$ cat src/rtl/strided_window_router.sv
// Byte buffer with a strided gather engine: packs up to MaxWidth elements per window into
// one wide word and streams a batch of windows out under valid/ready flow control.
module strided_window_router #(
  parameter int MaxWidth   = 9,
  parameter int Depth      = 32,
  parameter int DataWidth  = 8,
  parameter int MaxWindows = 16,
  parameter int AddrWidth  = $clog2(Depth),
  parameter int CntWidth   = $clog2(MaxWidth + 1),
  parameter int WinWidth   = $clog2(MaxWindows + 1)
) (
  input  logic                          clk,
  input  logic                          rst,
  input  logic                          writeEn,
  input  logic [AddrWidth-1:0]          writeAddr,
  input  logic [DataWidth-1:0]          dataIn,
  input  logic                          routeEn,
  input  logic [AddrWidth-1:0]          startAddr,
  input  logic [CntWidth-1:0]           count,
  input  logic [AddrWidth-1:0]          stride,
  input  logic [WinWidth-1:0]           numWindows,
  input  logic [AddrWidth-1:0]          windowStep,
  input  logic                          outReady,
  output logic                          outValid,
  output logic [MaxWidth*DataWidth-1:0] dataOut,
  output logic                          busy,
  output logic                          finished
);

  // DRAIN waits for the last in-flight read to land before presenting the window.
  typedef enum logic [2:0] {IDLE, READ, DRAIN, HOLD, DONE} state_t;

  state_t               state;
  state_t               next_state;
  logic [DataWidth-1:0] mem [Depth];
  logic [DataWidth-1:0] rd_data;
  logic [AddrWidth-1:0] cur_addr;
  logic [AddrWidth-1:0] win_base;
  logic [AddrWidth-1:0] next_base;
  logic [AddrWidth-1:0] stride_r;
  logic [AddrWidth-1:0] step_r;
  logic [CntWidth-1:0]  cnt_r;
  logic [CntWidth-1:0]  issue_idx;
  logic [CntWidth-1:0]  rd_lane;
  logic [CntWidth-1:0]  cnt_eff;
  logic [WinWidth-1:0]  win_rem;
  logic [WinWidth-1:0]  nw_eff;
  logic                 rd_valid;
  logic                 start;
  logic                 zero_cfg;
  logic                 issue;
  logic                 last_issue;
  logic                 handshake;
  logic                 last_win;

  // Control decode: clamping, start qualification and handshake detection.
  always_comb begin
    cnt_eff    = (count > CntWidth'(MaxWidth)) ? CntWidth'(MaxWidth) : count;
    nw_eff     = (numWindows > WinWidth'(MaxWindows)) ? WinWidth'(MaxWindows) : numWindows;
    start      = routeEn && ((state == IDLE) || (state == DONE));
    zero_cfg   = (cnt_eff == '0) || (nw_eff == '0);
    issue      = (state == READ);
    last_issue = issue && (issue_idx == (cnt_r - CntWidth'(1)));
    handshake  = (state == HOLD) && outReady;
    last_win   = (win_rem == WinWidth'(1));
    next_base  = win_base + step_r;
  end

  assign busy = (state == READ) || (state == DRAIN) || (state == HOLD);

  // Buffer: write port plus read-first synchronous read of the current gather address.
  always_ff @(posedge clk) begin
    if (writeEn) begin
      mem[writeAddr] <= dataIn;
    end
    rd_data <= mem[cur_addr];
  end

  // FSM state register.
  always_ff @(posedge clk or posedge rst) begin
    if (rst) begin
      state <= IDLE;
    end else begin
      state <= next_state;
    end
  end

  // FSM next-state logic.
  always_comb begin
    next_state = state;
    case (state)
      IDLE, DONE: begin
        if (start) begin
          next_state = zero_cfg ? DONE : READ;
        end else begin
          next_state = state;
        end
      end
      READ: begin
        if (last_issue) begin
          next_state = DRAIN;
        end else begin
          next_state = READ;
        end
      end
      DRAIN: next_state = HOLD;
      HOLD: begin
        if (handshake) begin
          next_state = last_win ? DONE : READ;
        end else begin
          next_state = HOLD;
        end
      end
      default: next_state = IDLE;
    endcase
  end

  // Gather datapath: config latch, address walk, lane fill and output handshake.
  always_ff @(posedge clk or posedge rst) begin
    if (rst) begin
      outValid  <= 1'b0;
      dataOut   <= '0;
      finished  <= 1'b0;
      cur_addr  <= '0;
      win_base  <= '0;
      stride_r  <= '0;
      step_r    <= '0;
      cnt_r     <= '0;
      issue_idx <= '0;
      rd_lane   <= '0;
      win_rem   <= '0;
      rd_valid  <= 1'b0;
    end else begin
      rd_valid <= issue;
      rd_lane  <= issue_idx;
      if (start) begin
        cur_addr  <= startAddr;
        win_base  <= startAddr;
        stride_r  <= stride;
        step_r    <= windowStep;
        cnt_r     <= cnt_eff;
        win_rem   <= nw_eff;
        issue_idx <= '0;
        dataOut   <= '0;
        outValid  <= 1'b0;
        finished  <= zero_cfg;
      end else if (issue) begin
        cur_addr  <= cur_addr + stride_r;
        issue_idx <= issue_idx + CntWidth'(1);
      end else begin
        cur_addr <= cur_addr;
      end
      if (rd_valid) begin
        for (int i = 0; i < MaxWidth; i++) begin
          if (rd_lane == CntWidth'(i)) begin
            dataOut[i*DataWidth +: DataWidth] <= rd_data;
          end
        end
      end
      if (state == DRAIN) begin
        outValid <= 1'b1;
      end
      // Window handoff: last window finishes the batch, otherwise the next window starts clean.
      if (handshake) begin
        outValid <= 1'b0;
        win_rem  <= win_rem - WinWidth'(1);
        if (last_win) begin
          finished <= 1'b1;
        end else begin
          win_base  <= next_base;
          cur_addr  <= next_base;
          issue_idx <= '0;
          dataOut   <= '0;
        end
      end
    end
  end

endmodule
$ cat config.mk
export PLATFORM = asap7
export DESIGN_NAME = strided_window_router
export DESIGN_NICKNAME = d
export VERILOG_FILES = /design/src/rtl/strided_window_router.sv
export SDC_FILE = /design/constraint.sdc
export NUM_CORES = 1
export LEC_CHECK = 0
export BUFFER_PORTS_ARGS = -buffer_cell BUFx2_ASAP7_75t_R
export CAP_MARGIN = 5
export CORE_MARGIN = 1.2
export CORE_UTILIZATION = 35
export CORNER = BC
export DETAILED_ROUTE_END_ITERATION = 8
export GPL_TIMING_DRIVEN = 0
export HOLD_SLACK_MARGIN = 15.0
export PLACE_DENSITY_LB_ADDON = 0.25
export SETUP_SLACK_MARGIN = 2.0
export SLEW_MARGIN = 10
export SYNTH_ARGS = -nofsm -noshare
export SYNTH_HDL_FRONTEND = slang
export SYNTH_SLANG_ARGS = --single-unit
$ cat constraint.sdc
# times in ps, capacitances in fF
create_clock -name clk -period 260 [get_ports clk]
set_input_delay 26 -clock clk [delete_from_list [all_inputs] [get_ports clk]]
set_output_delay 26 -clock clk [all_outputs]
set_load 0.5 [all_outputs]
==> results of run 1 <==
## final cells by class
class,instances,area share
buffer,158,0.0383
multi-input combinational,1283,0.401
tap,253,0.0239
clock buffer,30,0.0269
sequential,379,0.390
inverter,248,0.0353
clock inverter,7,0.00184
timing repair buffer,274,0.0664
tie,115,0.0163
## registers in the layout, summed over array words and instances, names as in the netlist
| register | count |
|---|---|
| cnt_r | 4 |
| step_r | 5 |
| state | 3 |
| dataOut | 72 |
| rd_data | 8 |
| mem | 256 |
| issue_idx | 4 |
| cur_addr | 5 |
| finished | 1 |
| rd_lane | 4 |
| rd_valid | 1 |
| outValid | 1 |
| win_rem | 5 |
| win_base | 5 |
| stride_r | 5 |
## metrics by stage
stage	total power [mW]	hold slack (ps)	setup TNS, ps	utilization
final	9.56	17.1	0	0.411
after global routing	9.81	15.9	0	0.411
after CTS	9.54	15.1	0	0.411
after detailed placement	7.74	37.0	-37.7	0.385
after global placement	7.72	36.6	-5998	0.384
after floorplan	6.95	28.2	0	-
## critical path: stages (launching register included)
cell	delay [ps]
DFFASRHQNx1	51
BUFx3	31
NOR2x1	17
FAx1	24
MAJx2	23
MAJx2	18
XOR2x2	26
AND3x1	19
OA31x2	22
## cell families after synthesis
group / Yosys count / share of synthesized area
buf+inv: 409 / 0.0858
xor+xnor: 14 / 0.00840
fa+ha+maj: 7 / 0.00480
simple gates: 675 / 0.223
flops: 379 / 0.451
compound gates: 587 / 0.227
other cells: 1 / 0.000164
## where the power goes
part / total, mW / switching, mW / internal (mW)
Combinational: 4.44 / 2.15 / 2.29
Clock: 1.72 / 0.807 / 0.913
Sequential: 3.40 / 0.406 / 3.00
Total: 9.56 / 3.36 / 6.20
## routing by layer
| metal | global-route usage | vias up | wire length [um] |
|---|---|---|---|
| M7 | 0 | - | 0 |
| M6 | 0 | 0 | 3 |
| M5 | 0.0115 | 4 | 126 |
| M4 | 0.0211 | 114 | 767 |
| M3 | 0.192 | 1342 | 3500 |
| M2 | 0.243 | 11428 | 3020 |
| M1 | - | 7523 | - |
## final timing paths
| kind | from | to | slack [ps] |
|---|---|---|---|
| max | cur_addr[0] | cur_addr[4] | 11 |
| min | stride[3] | stride_r[3] | 17 |
| max reg2reg | cur_addr[0] | cur_addr[4] | 11 |
| min reg2reg | issue_idx[3] | rd_lane[3] | 40 |
| max in group asynchronous | rst | dataOut[27] | 164 |
| min in group asynchronous | rst | finished | 26 |
## repair_timing
| item | in CTS | in global routing |
|---|---|---|
| gates resized for setup | 0 | 0 |
| setup buffers | 2 | 0 |
| setup endpoints to repair | 2 | 0 |
| endpoints found under the hold margin | 353 | 0 |
| hold buffers | 154 | 0 |
## cells in the final DEF (no fill, tap or decap), types with 23 or more instances in the layout
cell and instances:
BUFx2 419, DFFHQNx1 264, NAND2x1 257, INVx1 245
OA21x2 231, AO21x1 179, NOR2x1 166, OA211x2 133
OR3x1 118, DFFASRHQNx1 115, TIEHIx1 115, AND3x1 70
OR2x2 23
==> metrics, run 1 <==
outcome complete, no violations; final hold vios 0; WS Path Type flop to flop; GP Congestion 0.612; max-cap viol count 0; Tmin final 249 ps; Highest Clock Rate 4010 MHz; Syn Area/Cell 0.129 sq um; Worst slew margin 0.665; Post-DRT Antenna Nets 0; register bit total from synthesis 379; Power Dens Cells 31000 nW/um^2; ys async rst share 0.303; cell row count 101; Netlist Area Pre-Place 267 sq um; via count 20411; area leader, netlist DFFHQNx1; I/O Pins 117; wire per inst 2.70 um; Seq/Total Area, Yosys 0.451; area taken by flip-flops and latches 121 sq um; Final setup viols 0; leakage 177 nW; CTS max path bufs 3; Worst Setup End Kind flop; Synth cell types 33; Std-Cell Core Area 751 sq um; Setup WS post-layout 10.9 ps; Root Buffer BUFx8; Die W 30.0 um; DP Area 289 sq um; crit path DAT 304 ps; Sink Count 379; dpl ws -26.5 ps; largest net degree at the start of global routing 50; Final Slew Violations 0; ys flop type DFFHQNx1; WHS Path Cells 6; Residual DRC 0; dominant cells by area after synthesis DFFHQNx1, DFFASRHQNx1, OA21x2, NAND2x1, AO21x1; Nets 2527; CTS clk-pin slew, worst paths 15 ps; Initial Util 0.356; drt first pass iters 4; full die area 902 sq um; Post-Route Skew 9.97 ps; footprint of the multi-input gates 124 sq um; placed cells 2557; Worst Path Required 315 ps; Post-Layout Cell Count 2747; Yosys warning total 1; FF-to-FF path depth 8; gr usage total 0.0959; worst slew pin tran 107 ps; fin crit share 0.958; maximum vdd drop 0.00829 V; Min-Delay Path Class input pin to flop; antenna fix cells 0; vias in the first global route 17850; design area 309 sq um; vias per std cell 7.43; startpoint types flop; Clock Latency Late Sink 74 ps; share of the synthesized area in the top cell type 0.288; most common cell in the synthesized netlist DFFHQNx1; Gate Count Post-Synth 2072; Area growth, synth to finish 15.5%; RSZ-0062 raised after global routing no; CTS Buf Count 21; IO buf count 116; HPWL Detailed 5300 um; remaining global-route overflow 0; critical path peak fanout 19; Filler Cells Inserted 3694; Routed WL 7410 um; global-route wire length before repair 10700 um; die span in y 30.0 um; TritonCTS clock tree done; Commonest cells post-synth DFFHQNx1, NAND2x1, INVx1; Iteration-0 DRC Markers 509; H-tree levels 1; share of post-route cells with drive strength above 1 0.366
Power figures use the tool's default switching activity.
==> run 2, diff against run 1 <==
Settings changed: CORE_ASPECT_RATIO set to 0.9.
==> run 2 against run 1 <==
  * Sequential share of layout area about the same
  * Final area about the same
  * First-iteration DRC count up 11%
  * Via count up 1.6%
  * Global-route usage about the same
  * Worst hold slack better by 0.77 ps
  * Routed wire length up 1.4%
  * Critical path type unchanged
==> metrics, run 2 (same netlist as run 1, synthesis figures left out) <==
outcome complete, no violations; Root Buffer BUFx8; TritonCTS clock tree done; FF-to-FF Start cur_addr[0]; global-route wire length before repair 10800 um; WS Path Type flop to flop; CTS Buf Count 21; gr usage total 0.0962; Post-Layout Cell Count 2746; leakage 178 nW; fin crit share 0.968; RSZ-0062 raised after global routing no; Setup WS post-layout 8.42 ps; max FFs per register 256; Min-Delay Path Class input pin to flop; largest net degree at the start of global routing 47; most frequent cells in the layout BUFx2, DFFHQNx1, NAND2x1; Filler Cells Inserted 3750; Worst Setup End Kind flop; I/O Pins 117; Post-DRT Antenna Nets 0; Worst Path Required 319 ps; CTS clk-pin slew, worst paths 17 ps; Top Registers mem: 256 flops, dataOut: 72 flops, rd_data: 8 flops; Routed WL 7520 um; antenna fix cells 0; Clock Latency Late Sink 76 ps; IO buf count 116; Power Dens Cells 31000 nW/um^2; cell row count 96; max-cap viol count 0; M3 wire length 3520 um; Crit. Startpoint cur_addr[0]; Final setup viols 0; vias per std cell 7.55; full die area 902 sq um; Std-Cell Core Area 753 sq um; crit-path cells BUFx3 -> NOR2x1 -> FAx1 -> BUFx3 -> FAx1 -> XNOR2x2 -> AND2x2 -> XNOR2x2 -> AO21x1 -> BUFx2; via count 20731; HPWL Detailed 5290 um; wire per inst 2.74 um; worst slew pin tran 126 ps; most common cell after layout, fill and taps aside BUFx2; maximum vdd drop 0.0111 V; Post-Route Skew 11.6 ps; startpoint types flop; vias in the first global route 17887; share of post-route cells with drive strength above 1 0.369; WHS 17.9 ps; DR WL M4 768 um; GP Congestion 0.603; H-tree levels 1; Biggest register mem; Worst slew margin 0.605; final hold vios 0; M2 Wirelength 3090 um; Initial Util 0.355; Tmin final 252 ps; Highest Clock Rate 3970 MHz; total power 9.58 mW; Die W 31.5 um; drt first pass iters 4; dpl ws -27.7 ps; Final Slew Violations 0; Residual DRC 0; crit path DAT 311 ps; remaining global-route overflow 0; CTS max path bufs 3; Iteration-0 DRC Markers 564; Area growth, synth to finish 15.6%; Nets 2538; placed cells 2545; die span in y 28.6 um; Max stage delay cell, worst path DFFASRHQNx1; start point of the worst hold path dataIn[7]; CP max stage delay 47 ps; critical path peak fanout 19; critical path's top delay family buffers and inverters; Sink Count 379; worst path bufs/invs 3
-- run 2: repair_timing --
item / 4_1_cts / 5_1_grt
setup buffers: 2 / 0
endpoints found under the hold margin: 377 / 0
hold buffers: 165 / 0
gates resized for setup: 0 / 0
endpoints found under the setup margin: 3 / 0
-- run 2: worst register-to-register path, stage delays in order, from the launching register on --
cell and delay (ps):
DFFASRHQNx1 47, BUFx3 31, NOR2x1 19, FAx1 26, BUFx3 20, FAx1 14
XNOR2x2 25, AND2x2 15, XNOR2x2 20, AO21x1 13, BUFx2 13
-- run 2: metrics by stage --
| stage | TNS (ps) | utilization | instance area (sq um) |
|---|---|---|---|
| 2_1_floorplan | 0 | - | 272 |
| 3_3_place_gp | -5291 | 0.382 | 288 |
| 3_5_place_dp | -41.5 | 0.383 | 288 |
| 4_1_cts | 0 | 0.410 | 309 |
| 5_1_grt | 0 | 0.410 | 309 |
| 6_report | 0 | 0.410 | 309 |
-- run 2: final timing paths --
kind | slack (ps) | end | depth (start not counted)
setup / recovery | 8 | cur_addr[3] | 10
hold / removal | 18 | mem[14][7] | 6
setup reg to reg | 8 | cur_addr[3] | 10
hold reg to reg | 41 | rd_lane[3] | 1
max in group asynchronous | 179 | stride_r[0] | 7
min in group asynchronous | 20 | dataOut[59] | 7
-- run 2: report_power, final --
group / leakage [nW] / switching (mW) / internal, mW
clock network: 8.39 / 0.812 / 0.887
logic: 118 / 2.17 / 2.31
registers: 50.8 / 0.408 / 3.00
-- run 2: cell type report --
| cell class | count | area, sq um | share of cell area |
|---|---|---|---|
| multi-input cells | 1283 | 124 | 0.400 |
| flip-flops and latches | 379 | 121 | 0.390 |
| repair buffers | 285 | 21.3 | 0.0689 |
| plain buffers | 158 | 11.8 | 0.0383 |
| inverters | 248 | 10.9 | 0.0353 |
| clock buffers | 30 | 8.08 | 0.0261 |
| well taps | 241 | 7.03 | 0.0227 |
| tie cells | 115 | 5.03 | 0.0163 |
| clock inverters | 7 | 0.583 | 0.00189 |
-- run 2: metal layers --
| layer | track usage | part of all wire |
|---|---|---|
| M7 | 0 | 0 |
| M6 | 0 | 0 |
| M5 | 0.0123 | 0.018 |
| M4 | 0.0223 | 0.10 |
| M3 | 0.191 | 0.47 |
| M2 | 0.243 | 0.41 |
==> run 3, diff against run 2 <==
--- a/config.mk
+++ b/config.mk
@@ -16,5 +16,4 @@
 export HOLD_SLACK_MARGIN = 15.0
-export PLACE_DENSITY_LB_ADDON = 0.25
+export PLACE_DENSITY_LB_ADDON = 0.2
 export SETUP_SLACK_MARGIN = 2.0
-export SLEW_MARGIN = 10
 export SYNTH_ARGS = -nofsm -noshare
--- a/constraint.sdc
+++ b/constraint.sdc
@@ -4,2 +4,2 @@
 set_output_delay 26 -clock clk [all_outputs]
-set_load 0.5 [all_outputs]
+set_load 10 [all_outputs]
==> run 3 against run 2 <==
  * Via count rose by 0.64%
  * Clock skew rose by 0.056 ps
  * Flip-flop and latch count did not move
  * Maximum frequency fell by 0.80%
  * Clock-buffer cell count fell by 1
  * Combinational power rose by 9.2%
  * Clock power fell by 5%
  * Final cell count barely moved
  * Sequential power barely moved
  * Global-route usage rose by 0.065 points
  * Non-clock buffer count rose by 3
==> metrics, run 3 (same netlist as run 1, synthesis figures left out) <==
Highest Clock Rate 3940 MHz; global-route wire length before repair 10900 um; drt first pass iters 4; Iteration-0 DRC Markers 484; antenna fix cells 0; Routed WL 7600 um; crit path DAT 320 ps; Area growth, synth to finish 15.4%; Die W 31.5 um; TNS Setup 0 ps; fin crit share 0.975; final hold vios 0; vias per std cell 7.59; outcome complete, no violations; Worst Setup End Kind flop; Final Slew Violations 0; gr usage total 0.0969; maximum vdd drop 0.0118 V; wire per inst 2.76 um; IO buf count 116; share of post-route cells with drive strength above 1 0.369; CTS Buf Count 21; Clock Power Share 0.162; Post-Route Skew 11.6 ps; max FFs per register 256; Sink Count 379; TritonCTS clock tree done; CTS clk-pin slew, worst paths 17 ps; largest net degree at the start of global routing 59; full die area 902 sq um; Worst slew margin 0.331; switching power 3.79 mW; placed cells 2544; CTS max path bufs 3; leakage 177 nW; Setup WS post-layout 6.39 ps; DP Area 288 sq um; Top Registers mem: 256 flops, dataOut: 72 flops, rd_data: 8 flops; H-tree levels 1; Switching Fraction 0.382; GP Congestion 0.595; Residual DRC 0; Nets 2541; Initial Util 0.355; Power Dens Cells 32100 nW/um^2; HPWL Detailed 5360 um; design area 308 sq um; Filler Cells Inserted 3787; Worst Path Required 327 ps; Reg power frac 0.344; Final Util 0.410; I/O Pins 117; vias in the first global route 17900; Post-Layout Cell Count 2748; Final setup viols 0; Root Buffer BUFx8; Clock Latency Late Sink 76 ps; dpl ws -27.2 ps; r2r setup slk 6 ps; Post-DRT Antenna Nets 0; Min-Delay Path Class input pin to asynchronous set/reset pin; most frequent cells in the layout BUFx2, DFFHQNx1, NAND2x1; combinational fraction of design power 0.494; via count 20863; Biggest register mem; die span in y 28.6 um; remaining global-route overflow 0; WHS 18.2 ps; cell row count 96; most common cell after layout, fill and taps aside BUFx2; startpoint types flop; total power 9.90 mW; RSZ-0062 raised after global routing no; critical path peak fanout 27; Std-Cell Core Area 753 sq um; worst slew pin tran 214 ps; Pint 6.12 mW; Tmin final 254 ps; max-cap viol count 0; WS Path Type flop to flop
## run 3: timing repair
item / 4_1_cts / 5_1_grt
endpoints found under the setup margin: 3 / 1
resized for setup: 0 / 1
hold buffers: 169 / 0
setup buffers: 2 / 0
hold endpoints to repair: 347 / 0
pin swaps: 1 / 0
## run 3: final timing paths
check / startpoint / endpoint / cells after the start
max: cur_addr[1] / rd_data[2] / 8
min: rst / dataOut[63] / 7
max reg2reg: cur_addr[1] / rd_data[2] / 8
min reg2reg: issue_idx[3] / rd_lane[3] / 1
max in group asynchronous: rst / win_base[0] / 7
min in group clk: writeAddr[2] / mem[4][0] / 5
## run 3: cell type report
| class | count | area (sq um) | share of cell area |
|---|---|---|---|
| buffer | 158 | 11.9 | 0.0385 |
| sequential | 379 | 121 | 0.391 |
| inverter | 248 | 10.9 | 0.0354 |
| multi-input combinational | 1283 | 124 | 0.401 |
| clock inverter | 7 | 0.671 | 0.00217 |
| tap | 241 | 7.03 | 0.0228 |
| tie | 115 | 5.03 | 0.0163 |
| timing repair buffer | 288 | 21.3 | 0.0690 |
| clock buffer | 29 | 7.32 | 0.0237 |
## run 3: critical path, cell delays in order, from the launching register on
cell         delay, ps
DFFASRHQNx1         45
BUFx6f              22
BUFx6f              23
BUFx3               25
NAND2x1              8
OA211x2             26
OR3x1               25
AO33x2              33
OR2x2               20
## run 3: power by group through the flow
stage / sequential [mW] / clock [mW] / combinational, mW
floorplan: 3.42 / 0 / 3.94
finish: 3.41 / 1.61 / 4.89
global route: 3.43 / 1.68 / 5.04
global placement: 3.48 / 0 / 4.68
CTS: 3.41 / 1.62 / 4.85
detailed placement: 3.47 / 0 / 4.69
## run 3: per-layer routing
layer / wire length [um] / track usage / up-vias
M1: - / - / 7550
M2: 3170 / 0.246 / 11796
M4: 726 / 0.0206 / 139
M5: 116 / 0.0104 / 6
M3: 3580 / 0.194 / 1372
M6: 6 / 0 / 0
M7: 0 / 0 / -
